### config.mk
export PLATFORM = ihp-sg13g2
export DESIGN_NAME = bcd_conv_sched
export DESIGN_NICKNAME = d
export VERILOG_FILES = /design/src/rtl/bcd_conv_sched_pkg.sv /design/src/rtl/bcd_conv_sched_rr_arbiter.sv /design/src/rtl/bcd_conv_sched.sv
export SDC_FILE = /design/constraint.sdc
export NUM_CORES = 1
export LEC_CHECK = 0
export ABC_AREA = 1
export BUFFER_PORTS_ARGS = -buffer_cell sg13g2_buf_2
export CAP_MARGIN = 20
export CORE_MARGIN = 20
export CORE_UTILIZATION = 42
export DETAILED_ROUTE_END_ITERATION = 8
export PLACE_DENSITY = 0.68
export SLEW_MARGIN = 30
export SYNTH_ARGS = -nofsm -noshare
export SYNTH_HDL_FRONTEND = slang
export SYNTH_SLANG_ARGS = --single-unit
### constraint.sdc
create_clock -name clk -period 4.7 [get_ports clk]
set_clock_uncertainty 0.1 [all_clocks]
set_input_delay 0.705 -clock clk [delete_from_list [all_inputs] [get_ports clk]]
set_output_delay 0.705 -clock clk [all_outputs]
set_load 0.03 [all_outputs]
### src/rtl/bcd_conv_sched_pkg.sv
// Shared types and sizing helpers for the BCD converter scheduler.
//   state_t      : scheduler FSM states
//   id_width()   : requester index width (at least 1 bit)
//   tcnt_width() : width of the completion timeout counter
package bcd_conv_sched_pkg;

    typedef enum logic [2:0] {
        IDLE,
        ISSUE,
        WAIT_CLR,
        WAIT_SET,
        RESP
    } state_t;

    function automatic int unsigned id_width(input int unsigned n);
        return (n < 2) ? 1 : $clog2(n);
    endfunction

    localparam int unsigned DEF_N_REQ = 4;
    localparam int unsigned ID_W      = id_width(DEF_N_REQ);

    // Holds values 0..t-1, the last one being the timeout threshold.
    function automatic int unsigned tcnt_width(input int unsigned t);
        return (t < 2) ? 1 : $clog2(t);
    endfunction

endpackage

### src/rtl/bcd_conv_sched_rr_arbiter.sv
// Combinational round-robin arbiter.
//   req : request vector
//   ptr : highest-priority index this cycle (register lives in the parent)
//   en  : when low, no grant is produced
//   gnt : one-hot grant
//   idx : encoded index of the granted requester
//   any : a grant was produced
module rr_arbiter
    import bcd_conv_sched_pkg::*;
#(
    parameter int unsigned N_REQ = 4
) (
    input  logic [N_REQ-1:0]         req,
    input  logic [$clog2(N_REQ)-1:0] ptr,
    input  logic                     en,
    output logic [N_REQ-1:0]         gnt,
    output logic [$clog2(N_REQ)-1:0] idx,
    output logic                     any
);

    localparam int unsigned IDW = id_width(N_REQ);

    int unsigned     pos;
    logic [IDW-1:0]  sel;

    // Scan from ptr upward, wrapping modulo N_REQ; first request found wins.
    always_comb begin
        gnt = '0;
        idx = '0;
        any = 1'b0;
        pos = 0;
        sel = '0;
        for (int unsigned k = 0; k < N_REQ; k++) begin
            pos = (32'(ptr) + k) % N_REQ;
            sel = IDW'(pos);
            if (en && !any && req[sel]) begin
                any      = 1'b1;
                gnt[sel] = 1'b1;
                idx      = sel;
            end
        end
    end

endmodule

### src/rtl/bcd_conv_sched.sv
// Round-robin scheduler sharing one binary-to-BCD converter among N_REQ
// requesters.
//   req_valid/req_data/req_ready : per-requester request handshake
//   rsp_valid/rsp_ready          : response handshake
//   rsp_id/rsp_digits/rsp_error  : served index, BCD digits, timeout flag
//   cnv_write/cnv_data           : converter load strobe and operand
//   cnv_done/cnv_digits          : converter completion flag and result
//   busy                         : high whenever a transaction is open
module bcd_conv_sched
    import bcd_conv_sched_pkg::*;
#(
    parameter int unsigned WIDTH       = 8,
    parameter int unsigned DIGIT_COUNT = 3,
    parameter int unsigned N_REQ       = 4,
    parameter int unsigned TIMEOUT     = 64
) (
    input  logic                       clk,
    input  logic                       rst_n,
    input  logic [N_REQ-1:0]           req_valid,
    input  logic [N_REQ*WIDTH-1:0]     req_data,
    output logic [N_REQ-1:0]           req_ready,
    output logic                       rsp_valid,
    input  logic                       rsp_ready,
    output logic [$clog2(N_REQ)-1:0]   rsp_id,
    output logic [DIGIT_COUNT*4-1:0]   rsp_digits,
    output logic                       rsp_error,
    output logic                       cnv_write,
    output logic [WIDTH-1:0]           cnv_data,
    input  logic                       cnv_done,
    input  logic [DIGIT_COUNT*4-1:0]   cnv_digits,
    output logic                       busy
);

    localparam int unsigned IDW = id_width(N_REQ);
    localparam int unsigned TW  = tcnt_width(TIMEOUT);
    localparam logic [TW-1:0] T_LIM = TW'(TIMEOUT - 1);

    state_t                   state, state_nx;
    logic [IDW-1:0]           rr_ptr;
    logic [IDW-1:0]           id_q;
    logic [TW-1:0]            tcnt;
    logic [WIDTH-1:0]         cnv_data_q;
    logic [DIGIT_COUNT*4-1:0] rsp_digits_q;
    logic [IDW-1:0]           rsp_id_q;
    logic                     rsp_error_q;

    logic [N_REQ-1:0]         gnt;
    logic [IDW-1:0]           gnt_idx;
    logic                     gnt_any;
    logic                     arb_en;

    logic                     ld_grant, ld_ok, ld_to, tcnt_clr, tcnt_inc;

    // Gating with rst_n keeps req_ready low while reset is held, even
    // though the state register already reads IDLE.
    assign arb_en = (state == IDLE) && rst_n;

    rr_arbiter #(.N_REQ(N_REQ)) u_arb (
        .req (req_valid),
        .ptr (rr_ptr),
        .en  (arb_en),
        .gnt (gnt),
        .idx (gnt_idx),
        .any (gnt_any)
    );

    assign req_ready  = gnt;
    assign cnv_data   = cnv_data_q;
    assign rsp_digits = rsp_digits_q;
    assign rsp_id     = rsp_id_q;
    assign rsp_error  = rsp_error_q;

    always_comb begin
        state_nx  = state;
        cnv_write = 1'b0;
        rsp_valid = 1'b0;
        busy      = (state != IDLE);
        ld_grant  = 1'b0;
        ld_ok     = 1'b0;
        ld_to     = 1'b0;
        tcnt_clr  = 1'b0;
        tcnt_inc  = 1'b0;
        case (state)
            IDLE: begin
                if (gnt_any) begin
                    ld_grant = 1'b1;
                    state_nx = ISSUE;
                end
            end
            ISSUE: begin
                cnv_write = 1'b1;
                tcnt_clr  = 1'b1;
                state_nx  = WAIT_CLR;
            end
            // A done flag still high from the previous conversion must
            // fall before the rising edge can be trusted.
            WAIT_CLR: begin
                if (tcnt == T_LIM) begin
                    ld_to    = 1'b1;
                    state_nx = RESP;
                end else begin
                    tcnt_inc = 1'b1;
                    if (!cnv_done) state_nx = WAIT_SET;
                end
            end
            WAIT_SET: begin
                if (cnv_done) begin
                    ld_ok    = 1'b1;
                    state_nx = RESP;
                end else if (tcnt == T_LIM) begin
                    ld_to    = 1'b1;
                    state_nx = RESP;
                end else begin
                    tcnt_inc = 1'b1;
                end
            end
            RESP: begin
                rsp_valid = 1'b1;
                if (rsp_ready) state_nx = IDLE;
            end
            default: state_nx = IDLE;
        endcase
    end

    always_ff @(posedge clk or negedge rst_n) begin
        if (!rst_n) begin
            state        <= IDLE;
            rr_ptr       <= '0;
            id_q         <= '0;
            tcnt         <= '0;
            cnv_data_q   <= '0;
            rsp_digits_q <= '0;
            rsp_id_q     <= '0;
            rsp_error_q  <= 1'b0;
        end else begin
            state <= state_nx;
            if (ld_grant) begin
                cnv_data_q <= req_data[32'(gnt_idx) * WIDTH +: WIDTH];
                id_q       <= gnt_idx;
                rr_ptr     <= (gnt_idx == IDW'(N_REQ - 1)) ? '0 : gnt_idx + 1'b1;
            end
            if (tcnt_clr) begin
                tcnt <= '0;
            end else if (tcnt_inc) begin
                tcnt <= tcnt + 1'b1;
            end
            if (ld_ok) begin
                rsp_digits_q <= cnv_digits;
                rsp_id_q     <= id_q;
                rsp_error_q  <= 1'b0;
            end else if (ld_to) begin
                rsp_digits_q <= '0;
                rsp_id_q     <= id_q;
                rsp_error_q  <= 1'b1;
            end
        end
    end

endmodule

Word level (Yosys, flattened, before mapping)
Index checks and enable logic that the tools add are counted.
{"block": "word_totals", "wordCells": 111, "out_inout_bits": 30, "inputBits": 52, "ff_bits": 36}
{"block": "classes", "bitwise_logic": 3, "n_reduce_logical": 20, "n_eq_ne": 10, "addsub": 5, "magnitude_cmp": 8, "shift": 1, "n_mux": 56}
{"operator": "variable part select 32 x 6 -> 8 bit", "count": 1}
{"operator": "two-way mux 1 bit", "count": 24}
{"operator": "two-way mux 12 bit", "count": 2}
{"operator": "two-way mux 3 bit", "count": 6}
{"operator": "two-way mux 4 bit", "count": 4}
{"operator": "one-hot mux 3 bit (5 select lines)", "count": 1}
{"operator": "two-way mux 2 bit", "count": 7}
{"operator": "logical AND 1 bit", "count": 12}
{"operator": "less-than comparator 2 x 3 -> 1 bit, second input constant", "count": 4}
{"operator": "two-way mux 6 bit", "count": 2}
{"operator": "bitwise OR 4 bit", "count": 3}
{"operator": "binary-select mux 1 bit (select 2 bit)", "count": 4}
{"operator": "demux 1 bit (select 2 bit)", "count": 4}
{"operator": "greater-or-equal comparator 2 x 1 -> 1 bit, second input constant", "count": 4}
{"operator": "adder 6 x 1 -> 6 bit, second input constant", "count": 1}
{"operator": "== test 3 x 2 -> 1 bit, second input constant", "count": 2}
{"operator": "== test 6 bit, second input constant", "count": 1}
{"operator": "inequality test 3 bit, second input constant", "count": 2}
{"operator": "adder 2 x 1 -> 2 bit, second input constant", "count": 2}
{"operator": "adder 2 bit, second input constant", "count": 2}
{"operator": "inequality test 2 bit, second input constant", "count": 2}
{"operator": "one-hot mux 1 bit (2 select lines)", "count": 2}
{"operator": "AND reduction 4 bit", "count": 1}
{"operator": "nonzero test 2 bit", "count": 2}
{"operator": "other kinds (6)", "count": 8}

Longest topological paths before layout
Gate-level depths: netlist (run 1).
{"block": "depth", "word_depth": 18, "depth_mapped": 17, "ltp_nobuf": 15}

By module
A second synthesis (run 1) with hierarchy kept.
{"block": "unflattened", "hier_cells": 308, "hier_area_um2": 4160.3}
{"mod": "bcd_conv_sched", "n_inst": 1, "area_each_um2": 3396.5, "cells_each": 227, "seq_area_each_um2": 1763.6}
{"mod": "rr_arbiter", "n_inst": 1, "area_each_um2": 763.8, "cells_each": 81, "seq_area_each_um2": 0.0}

Worst setup path before layout (run 1)
Ideal clock, no wire load.
{"block": "synth_timing", "path_kind": "input to output", "from": "input req_valid[0]", "to": "output req_ready[3]", "arrival_time_ns": 1.692, "required_time_ns": 3.895, "setup_slack_ns": 2.203, "stages": 10, "path_buffers": 1, "path_cell_list": "inv_1 -> o21ai_1 -> inv_1 -> a21oi_2 -> a21oi_2 -> nand4_1 -> nand2_2 -> buf_8 -> inv_2 -> nor2_1"}
{"block": "synth_between", "elab_chain_len": 16}
{"element": "start, declared", "line": "bcd_conv_sched.sv:19", "text": "input logic [N_REQ-1:0] req_valid,"}
{"element": "binary-select mux 1 bit (select 2 bit)", "line": "bcd_conv_sched_rr_arbiter.sv:36", "text": "if (en && !any && req[sel]) begin"}
{"element": "two-way mux 1 bit (not written as such)", "line": "bcd_conv_sched_rr_arbiter.sv:36"}
{"element": "logical AND 1 bit", "line": "bcd_conv_sched_rr_arbiter.sv:36"}
{"element": "two-way mux 1 bit", "line": "bcd_conv_sched_rr_arbiter.sv:36"}
{"element": "zero test 1 bit", "line": "bcd_conv_sched_rr_arbiter.sv:36"}
{"element": "logical AND 1 bit (2 in series)", "line": "bcd_conv_sched_rr_arbiter.sv:36"}
{"element": "two-way mux 1 bit", "line": "bcd_conv_sched_rr_arbiter.sv:36"}
{"element": "zero test 1 bit", "line": "bcd_conv_sched_rr_arbiter.sv:36"}
{"element": "logical AND 1 bit (2 in series)", "line": "bcd_conv_sched_rr_arbiter.sv:36"}
{"element": "two-way mux 1 bit", "line": "bcd_conv_sched_rr_arbiter.sv:36"}
{"element": "zero test 1 bit", "line": "bcd_conv_sched_rr_arbiter.sv:36"}
{"element": "logical AND 1 bit (2 in series)", "line": "bcd_conv_sched_rr_arbiter.sv:36"}
{"element": "two-way mux 4 bit (*)", "line": "bcd_conv_sched_rr_arbiter.sv:36"}
{"element": "end, declared", "line": "bcd_conv_sched.sv:21", "text": "output logic [N_REQ-1:0] req_ready,"}
Every way passes the cells marked *; elsewhere a longest branch is shown, timed or not. The select of a mux whose other input is x is not followed.

Worst setup path after layout (run 1)
{"block": "layout_timing", "from": "input req_valid[3]", "to": "output req_ready[3]"}
The elaborated chain is that of the path after synthesis.

==> reports/metrics.cfg, run 1 <==
[critical_path]
cp_cell_sequence=buf_2 -> nand2_1 -> nand3_1 -> nand2_1 -> a21oi_2 -> a21oi_2 -> nand4_1 -> nand2_2 -> inv_2 -> nor2_1 -> buf_2
timing_worst_setup_path_type=primary input to output pin
slowest_delay_ps=310
startpoint_type=primary input
setup.worst_path.end_class=output pin
critPathArrivalTime_ps=1980
cp_slowest_cell=nand4_1
worstPathRequired_ps=3890
crit_fanout=8

[place]
port_buffers=81
place_area_um2=4821
dp_hpwl_mm=7.413
place.gp.congestion=0.5393
dpl.cell_count=410
pre_cts_slack_ps=1910

[floorplanning]
die_area_um2=19350
dieHeight_um=139.1
die_w_um=139.1
pin_count=82
rows=25
fp.coreArea_um2=9344
start_util_pct=44.16
taps=0

[clock_tree]
h-tree-depth=3
cts_hold_buf=0
worstSkewPairLatency_ps=220
ctsResizeCount=0
cts.sinks=36
cts_max_path_buffers=2
path_clk_slew_ps=40
cts_made_buffers=9
cts_setup_buffers=0
cts_tree=built
root_buffer=buf_4

[final_layout]
fillers=604
fin_area_um2=4973
syn2layout_area_growth_pct=20.54
antenna_cells=0
nNetsFinal=473
layoutNonFillerInstCount=423
drive_gt1_share_pct=27.19

[power_and_ir_drop]
p_leak_nw=286.3
ir_drop_v=0.002510
p_per_area_nw_per_um2=314.9

[routing]
first_pass_iters=4
postRouteAntennaNets=0
vias=2146
route.detailed.drc=0
wl_per_cell_um=20.97
drt_iter0_drc=130
wl_mm=8.872
routed_via_density=5.073

[timing]
final.setup.tns_ps=0
tightest_slew_ps=356.2
rsz0062_at_grt=no
setup_viol=0
drv_fanout=0
finalHoldViolCount=0
period_share_pct=59.26
fmax_mhz=359.0
fin_ws_ps=1915
slew_headroom_pct=85.79
period_needed_ps=2785
drv_slew=0

[run_status]
status=completed

[synthesis]
yosysWarnings=1
syn-num-nets=376
yosysUniqueCellTypes=27
synth_area_leaders=dfrbpq_1 (43%), nand2_1 (13%), inv_1 (7.9%), nand3_1 (7.9%), o21ai_1 (5.3%)
synth_top_area_share_pct=42.74
synth_area_um2=4126
synth.avg_cell_area_um2=12.73
ys_seq_area_share_pct=42.74
synth_seq_cells=36
synth_top_cell_by_area=dfrbpq_1
ys.flop_type=dfrbpq_1
syn_inst=324

[job]
cap_violations=0

[global_route]
grt_pass1_wl_mm=14.29
gr-total-overflow=0
antenna_found_initial=0
grt_max_degree=9
grt_pass1_vias=2363
grtUsageTotal_pct=6.570

[hold_path]
hp-class=flip-flop to flip-flop

==> kinds of logic after synthesis <==
kind of cell / synth area share (%)
compound gates: 8.311
buf+inv: 12.66
flops: 42.74
simple gates: 36.28
==> registers in the layout, summed over array words and instances (netlist names) <==
name	flops
rsp_digits	12
cnv_data	8
tcnt	6
state	3
id_q	2
rr_ptr	2
rsp_id	2
rsp_error	1
==> worst paths after layout <==
check,startpoint,to,slack (ps),depth (start not counted)
max,req_valid[3],req_ready[3],1910,11
max in group asynchronous,rst_n,rsp_error,3140,4
min,rsp_id[0],rsp_id[0],190,2
min in group asynchronous,rst_n,rsp_digits[6],610,1
min reg2reg,rsp_id[0],rsp_id[0],190,2
max reg2reg,rr_ptr[0],cnv_data[0],2550,15
==> power breakdown <==
part           switching, mW  internal [mW]
Clock                 0.0707         0.0726
Sequential            0.0474          0.619
Combinational          0.500          0.257
Total                  0.618          0.948
==> layer usage <==
layer	GRT usage, %	up-vias	share of wire, %	wire, µm
Metal1	-	1235	-	-
Metal2	16.59	896	54	4784
Metal3	10.43	15	45	3971
Metal4	0	0	1.3	116
Metal5	0	-	0	0
==> layout by cell type (no fill, tap or decap) <==
master | Yosys | layout
a21oi_1 | 9 | 9
a21oi_2 | 2 | 2
a221oi_1 | 1 | 1
and2_1 | 1 | 1
and3_1 | 2 | 2
and3_2 | 1 | 1
buf_1 | 4 | 16
buf_2 | 2 | 81
buf_4 | 1 | 9
dfrbpq_1 | 36 | 36
inv_1 | 60 | 64
inv_2 | 4 | 4
inv_4 | 1 | 1
nand2_1 | 76 | 76
nand2_2 | 8 | 8
nand2b_1 | 10 | 10
nand2b_2 | 3 | 3
nand3_1 | 36 | 36
nand4_1 | 6 | 6
nor2_1 | 19 | 19
nor2_2 | 3 | 3
nor2b_1 | 2 | 2
nor2b_2 | 2 | 2
nor3_1 | 6 | 6
nor3_2 | 1 | 1
o21ai_1 | 24 | 24
==> critical path: cells and delay by family <==
kind	cells	cell delay, ps
buf+inv	3	270
simple gates	6	820
compound gates	2	180
==> layout make-up <==
| type | count | area (µm²) | share of cell area [%] |
|---|---|---|---|
| flip-flops and latches | 36 | 1764 | 35.46 |
| clock inverters | 4 | 21.77 | 0.4378 |
| inverters | 65 | 366.5 | 7.370 |
| clock buffers | 9 | 130.6 | 2.627 |
| repair buffers | 97 | 851.0 | 17.11 |
| multi-input cells | 212 | 1840 | 36.99 |
==> per-stage QoR <==
stage	util (%)	hold WS [ps]	power, mW
floorplan	-	165.2	1.248
global placement	51.59	177.4	1.424
detailed placement	51.59	180.1	1.439
CTS	53.22	192.2	1.584
global route	53.22	203.0	1.697
finish	53.22	189.1	1.566
==> cell usage after synthesis, types with 2 or more instances <==
cell type,n
nand2_2,8
nand2_1,76
nor3_1,6
buf_1,4
buf_8,4
and3_1,2
nand2b_1,10
nand3_1,36
nor2b_1,2
nand2b_2,3
o21ai_1,24
buf_2,2
inv_2,4
dfrbpq_1,36
a21oi_1,9
nor2_2,3
inv_1,60
nand4_1,6
a21oi_2,2
nor2b_2,2
nor2_1,19
(Power assumes the default switching activity.)
==> run 2: changes to the inputs <==
--- a/config.mk
+++ b/config.mk
@@ -5,13 +5,13 @@
 export SDC_FILE = /design/constraint.sdc
 export NUM_CORES = 1
 export LEC_CHECK = 0
-export ABC_AREA = 1
+export ABC_AREA = 0
 export BUFFER_PORTS_ARGS = -buffer_cell sg13g2_buf_2
 export CAP_MARGIN = 20
 export CORE_MARGIN = 20
 export CORE_UTILIZATION = 42
 export DETAILED_ROUTE_END_ITERATION = 8
-export PLACE_DENSITY = 0.68
+export PLACE_DENSITY = 0.7
 export SLEW_MARGIN = 30
 export SYNTH_ARGS = -nofsm -noshare
 export SYNTH_HDL_FRONTEND = slang
==> constraint.sdc (replaced) <==
create_clock -name clk -period 2.8 [get_ports clk]
set_clock_uncertainty 0.1 [all_clocks]
set_input_delay 0.42 -clock clk [delete_from_list [all_inputs] [get_ports clk]]
set_output_delay 0.42 -clock clk [all_outputs]
set_load 0.03 [all_outputs]
==> run 2 against run 1 <==
Effect of this change: hold slack worse by 4.8 ps; register-to-register slack lost 1500 ps; non-clock buffer count decreased by 3; clock-buffer cell count unchanged; setup slack lost 1200 ps; sequential share of layout area increased by 4.8 points; global-route usage down 0.49 points; combinational power fell by 3%; flip-flop and latch count stayed put; die area fell by 11%; highest routed layer unchanged.
==> reports/metrics.cfg, run 2 <==
[run_status]
status=completed

[floorplanning]
die_area_um2=17220
fp.coreArea_um2=7887
dieHeight_um=131.2
rows=23
start_util_pct=44.31
pin_count=82
taps=0
die_w_um=131.2

[timing]
period_share_pct=74.66
period_needed_ps=2090
finalHoldViolCount=0
setup_viol=0
fmax_mhz=478.4
tightest_slew_ps=448.7
rsz0062_at_grt=no
drv_slew=0
fin_ws_ps=709.6
drv_fanout=0
final.setup.tns_ps=0
slew_headroom_pct=82.10

[global_route]
gr-total-overflow=0
grt_pass1_wl_mm=11.48
antenna_found_initial=0
grt_max_degree=9
grtUsageTotal_pct=6.075
grt_pass1_vias=1786

[routing]
routed_via_density=5.695
drt_iter0_drc=76
first_pass_iters=4
wl_mm=7.405
postRouteAntennaNets=0
wl_metal4_um=112
route.detailed.drc=0
dr_wl_metal3_mm=3.451
wl_metal2_mm=3.841
wl_per_cell_um=25.10
vias=1680

[job]
cap_violations=0

[clock_tree]
cts_made_buffers=9
cts_hold_buf=0
h-tree-depth=3
cts.sinks=36
worstSkewPairLatency_ps=220
cts_max_path_buffers=2
path_clk_slew_ps=40
root_buffer=buf_4
ctsResizeCount=0
cts_setup_buffers=0
cts_tree=built

[final_layout]
antenna_cells=0
final_cell_mix=buf_2 (81), dfrbpq_1 (36), inv_1 (26)
layout_commonest_cell=buf_2
nNetsFinal=345
drive_gt1_share_pct=31.86
largest_reg_flops=12
syn2layout_area_growth_pct=25.29

[synthesis]
synth_top_cell_by_area=dfrbpq_1
synth_area_leaders=dfrbpq_1 (50%), mux4_1 (6.5%), mux2_1 (6.2%), a22oi_1 (4.3%), nor2_1 (4.2%)
synth_area_um2=3495
ys_seq_area_share_pct=50.47
synth_top_area_share_pct=50.47
yosys-top-cells-count=dfrbpq_1 (36), inv_1 (22), nor2_1 (20), o21ai_1 (16), a22oi_1 (14)
yosysWarnings=1
yosysUniqueCellTypes=28
syn_inst=197
syn-num-nets=249
yosysMostFrequentCell=dfrbpq_1
synth.avg_cell_area_um2=17.74
synth_seq_cells=36
ys.flop_type=dfrbpq_1

[power_and_ir_drop]
finalPower_mw=2.084
p_leak_nw=245.5
ir_drop_v=0.007902
p_per_area_nw_per_um2=476.1

[place]
place.gp.congestion=0.5659
pre_cts_slack_ps=733.0
dp_hpwl_mm=6.051
port_buffers=81

[hold_path]
hp-class=flip-flop to flip-flop
holdPathStages=2

[critical_path]
timing_worst_setup_path_type=flip-flop to output pin
rr_worst_depth=8
worstPathRequired_ps=2280
setup.worst_path.end_class=output pin
critPathArrivalTime_ps=1570
startpoint_type=flip-flop
crit_fanout=8

## run 2: cell count changes in the layout (fill, tap and decap cells not counted), moves of 5 or more
cell / before / now
mux4_1: 0 / 6
nor3_1: 6 / 1
nand3_1: 36 / 8
mux2_1: 0 / 12
o21ai_1: 24 / 16
a22oi_1: 0 / 14
inv_1: 64 / 26
nand2_2: 8 / 0
nand2_1: 76 / 10
## run 2: metrics by stage
step / util, % / hold slack, ps / instances / area, µm²
floorplan: - / 161.8 / 197 / 3495
global placement: 53.58 / 173.8 / 282 / 4226
detailed placement: 53.58 / 175.4 / 282 / 4226
CTS: 55.51 / 186.3 / 295 / 4378
global route: 55.51 / 205.5 / 295 / 4378
finish: 55.51 / 184.2 / 295 / 4378
## run 2: cell type report
| type | instances | area, µm² |
|---|---|---|
| clock buffer | 9 | 130.6 |
| clock inverter | 4 | 21.77 |
| sequential | 36 | 1764 |
| fill | 438 | 3509 |
| timing repair buffer | 94 | 829.2 |
| inverter | 23 | 130.6 |
| multi-input combinational | 129 | 1502 |
## run 2: logic make-up after synthesis
logic type	after synthesis	share of synthesized area (%)
compound gates	40	11.31
xor+xnor	3	1.246
buf+inv	32	6.543
flops	36	50.47
mux	18	12.77
simple gates	68	17.66
## run 2: worst paths after layout
path,start,end,slack [ps]
setup / recovery,rr_ptr[1],req_ready[3],710
hold / removal,tcnt[5],tcnt[5],180
setup reg to reg,rr_ptr[1],cnv_data[4],1090
hold reg to reg,tcnt[5],tcnt[5],180
max in group asynchronous,rst_n,cnv_data[4],1530
min in group asynchronous,rst_n,state[0],340
## run 2: layer usage
layer | vias up | part of all wire (%) | GRT usage [%]
Metal1 | 917 | - | -
Metal2 | 748 | 52 | 14.81
Metal3 | 15 | 47 | 10.06
Metal4 | 0 | 1.5 | 0
Metal5 | - | 0 | 0
## run 2: critical path: stages (launching register included)
cell,delay (ps)
dfrbpq_1,220
buf_1,160
mux2_1,140
nor2_1,50
nor4_2,380
inv_4,170
nor2_1,90
buf_2,140
## run 2: power breakdown
part | switching (mW) | internal, mW | total [mW]
clock network | 0.117 | 0.122 | 0.239
registers | 0.0929 | 1.02 | 1.11
logic | 0.424 | 0.313 | 0.737
==> run 3: changes to the inputs <==
--- a/config.mk
+++ b/config.mk
@@ -11,7 +11,7 @@
 export CORE_MARGIN = 20
 export CORE_UTILIZATION = 42
 export DETAILED_ROUTE_END_ITERATION = 8
-export PLACE_DENSITY = 0.7
+export PLACE_DENSITY = 0.73
 export SLEW_MARGIN = 30
 export SYNTH_ARGS = -nofsm -noshare
 export SYNTH_HDL_FRONTEND = slang
==> constraint.sdc (replaced) <==
create_clock -name clk -period 1.74 [get_ports clk]
set_clock_uncertainty 0.1 [all_clocks]
set_input_delay 0.261 -clock clk [delete_from_list [all_inputs] [get_ports clk]]
set_output_delay 0.261 -clock clk [all_outputs]
set_load 0.03 [all_outputs]
==> run 3 against run 2 <==
Effect of this change: power grew 64%; clock power grew 64%; via count grew 2.9%; critical path depth is the same; setup slack lost 580 ps; hold slack lost 100 ps; clock-buffer cell count is the same; largest cell class unchanged; core utilization grew 1.1 points; sequential power grew 61%; flip-flop and latch count is the same; final area grew 1.9%.
==> reports/metrics.cfg, run 3 (same netlist as run 2, synthesis figures left out) <==
[critical_path]
r2r_end=cnv_data[3]
setup.worst_path.end_class=output pin
r2r-start=rr_ptr[0]
worst-path-buf-inv=2
cp_cell_sequence=buf_2 -> nand3_1 -> a21o_1 -> a21oi_1 -> nand2_1 -> o21ai_1 -> buf_2
timing_worst_setup_path_type=flip-flop to output pin
timing.critical_path.max_delay_family=compound AO/OA/AOI/OAI gates
r2r_slack_ps=260
startpoint_type=flip-flop
cp_slowest_cell=dfrbpq_1
critPathArrivalTime_ps=1250
startpoint=rr_ptr[1]
crit_fanout=7
cp.depth=7
worstPathRequired_ps=1380
cpMostUsedCell=buf_2
slowest_delay_ps=220
rr_worst_depth=8

[routing]
wl_per_cell_um=26.41
wl_mm=8.029
drt_iter0_drc=91
route.detailed.drc=0
first_pass_iters=4
vias=1729
postRouteAntennaNets=0
routed_via_density=5.688

[power_and_ir_drop]
p_leak_nw=241.2
ir_drop_v=0.005804
power.share.clock_pct=11.5
p_comb_share_pct=35.9
switching_share_pct=30.70
p_int_mw=2.362
power_frac_seq_pct=52.6
switchingPower_mw=1.046
finalPower_mw=3.408
p_per_area_nw_per_um2=763.6

[floorplanning]
start_util_pct=44.31
fp.coreArea_um2=7887
pin_count=82
die_w_um=131.2
taps=0
die_area_um2=17220
dieHeight_um=131.2
rows=23

[final_layout]
nNetsFinal=354
syn2layout_area_growth_pct=27.73
fillers=430
largest_reg_flops=12
drive_gt1_share_pct=32.89
fin_area_um2=4463
final_cell_mix=buf_2 (83), dfrbpq_1 (35), inv_1 (26)
antenna_cells=0
finish.utilization_pct=56.59
layoutNonFillerInstCount=304
layout_commonest_cell=buf_2

[clock_tree]
path_clk_slew_ps=40
cts_max_path_buffers=2
cts_tree=built
root_buffer=buf_4
cts_made_buffers=9
cts.sinks=36
h-tree-depth=3
worstSkewPairLatency_ps=220
cts_hold_buf=0

[place]
port_buffers=81
dp_hpwl_mm=6.449
place_area_um2=4264
pre_cts_slack_ps=121.1
place.gp.congestion=0.5805
dpl.cell_count=286

[global_route]
metal3_usage_pct=10.45
grtUsageTotal_pct=6.368
top_usage_layer=Metal2
antenna_found_initial=0
grt_pass1_vias=1751
grt_pass1_wl_mm=11.98
grtUsagemetal2_pct=15.65
gr-usage-metal4_pct=0
gr-total-overflow=0
grt_max_degree=9

[timing]
period_needed_ps=1607
setup_viol=0
fin_ws_ps=133.1
fmax_mhz=622.3
period_share_pct=92.35
tightest_slew_ps=281.4
drv_slew=0
finalHoldViolCount=0
slew_headroom_pct=88.78
drv_fanout=0

[hold_path]
holdPathStages=2
min_from=rsp_ready
hp-class=primary input to flip-flop
hold_path_end=state[2]

[job]
cap_violations=0

[run_status]
status=completed

## run 3: area by class of cell
cell class	instances	area (µm²)	share of cell area, %
inverters	23	130.6	2.927
clock buffers	9	130.6	2.927
flip-flops and latches	36	1765	39.55
clock inverters	4	21.77	0.4878
multi-input cells	129	1510	33.82
repair buffers	103	905.4	20.28
## run 3: worst max path at each step
stage	to	slack (ps)
floorplan	req_ready[3]	250
global placement	req_ready[3]	150
detailed placement	cnv_data[0]	120
CTS	req_ready[1]	9
global route	req_ready[1]	-9
finish	req_ready[1]	130
## run 3: timing repair
action                     CTS  global route
setup buffers                1             4
pin swaps                    1             0
hold endpoints to repair     0             0
gates resized for setup      0             4
setup endpoints to repair    1             9
## run 3: routing by layer
layer | vias up | routed length (µm)
Metal3 | 24 | 3722
Metal5 | - | 0
Metal4 | 0 | 118
Metal1 | 930 | -
Metal2 | 775 | 4187
## run 3: metrics by stage
| step | TNS [ps] | hold WS, ps |
|---|---|---|
| 5_1_grt | -8.535 | 62.60 |
| 3_3_place_gp | 0 | 175.5 |
| 6_report | 0 | 83.52 |
| 3_5_place_dp | 0 | 174.0 |
| 2_1_floorplan | 0 | 161.8 |
| 4_1_cts | 0 | 77.64 |
## run 3: power by group through the flow
stage,clock (mW),sequential [mW],combinational [mW]
floorplan,0,1.99,0.635
global placement,0,1.81,1.18
detailed placement,0,1.81,1.20
CTS,0.402,1.80,1.21
global route,0.433,1.83,1.34
finish,0.391,1.79,1.22
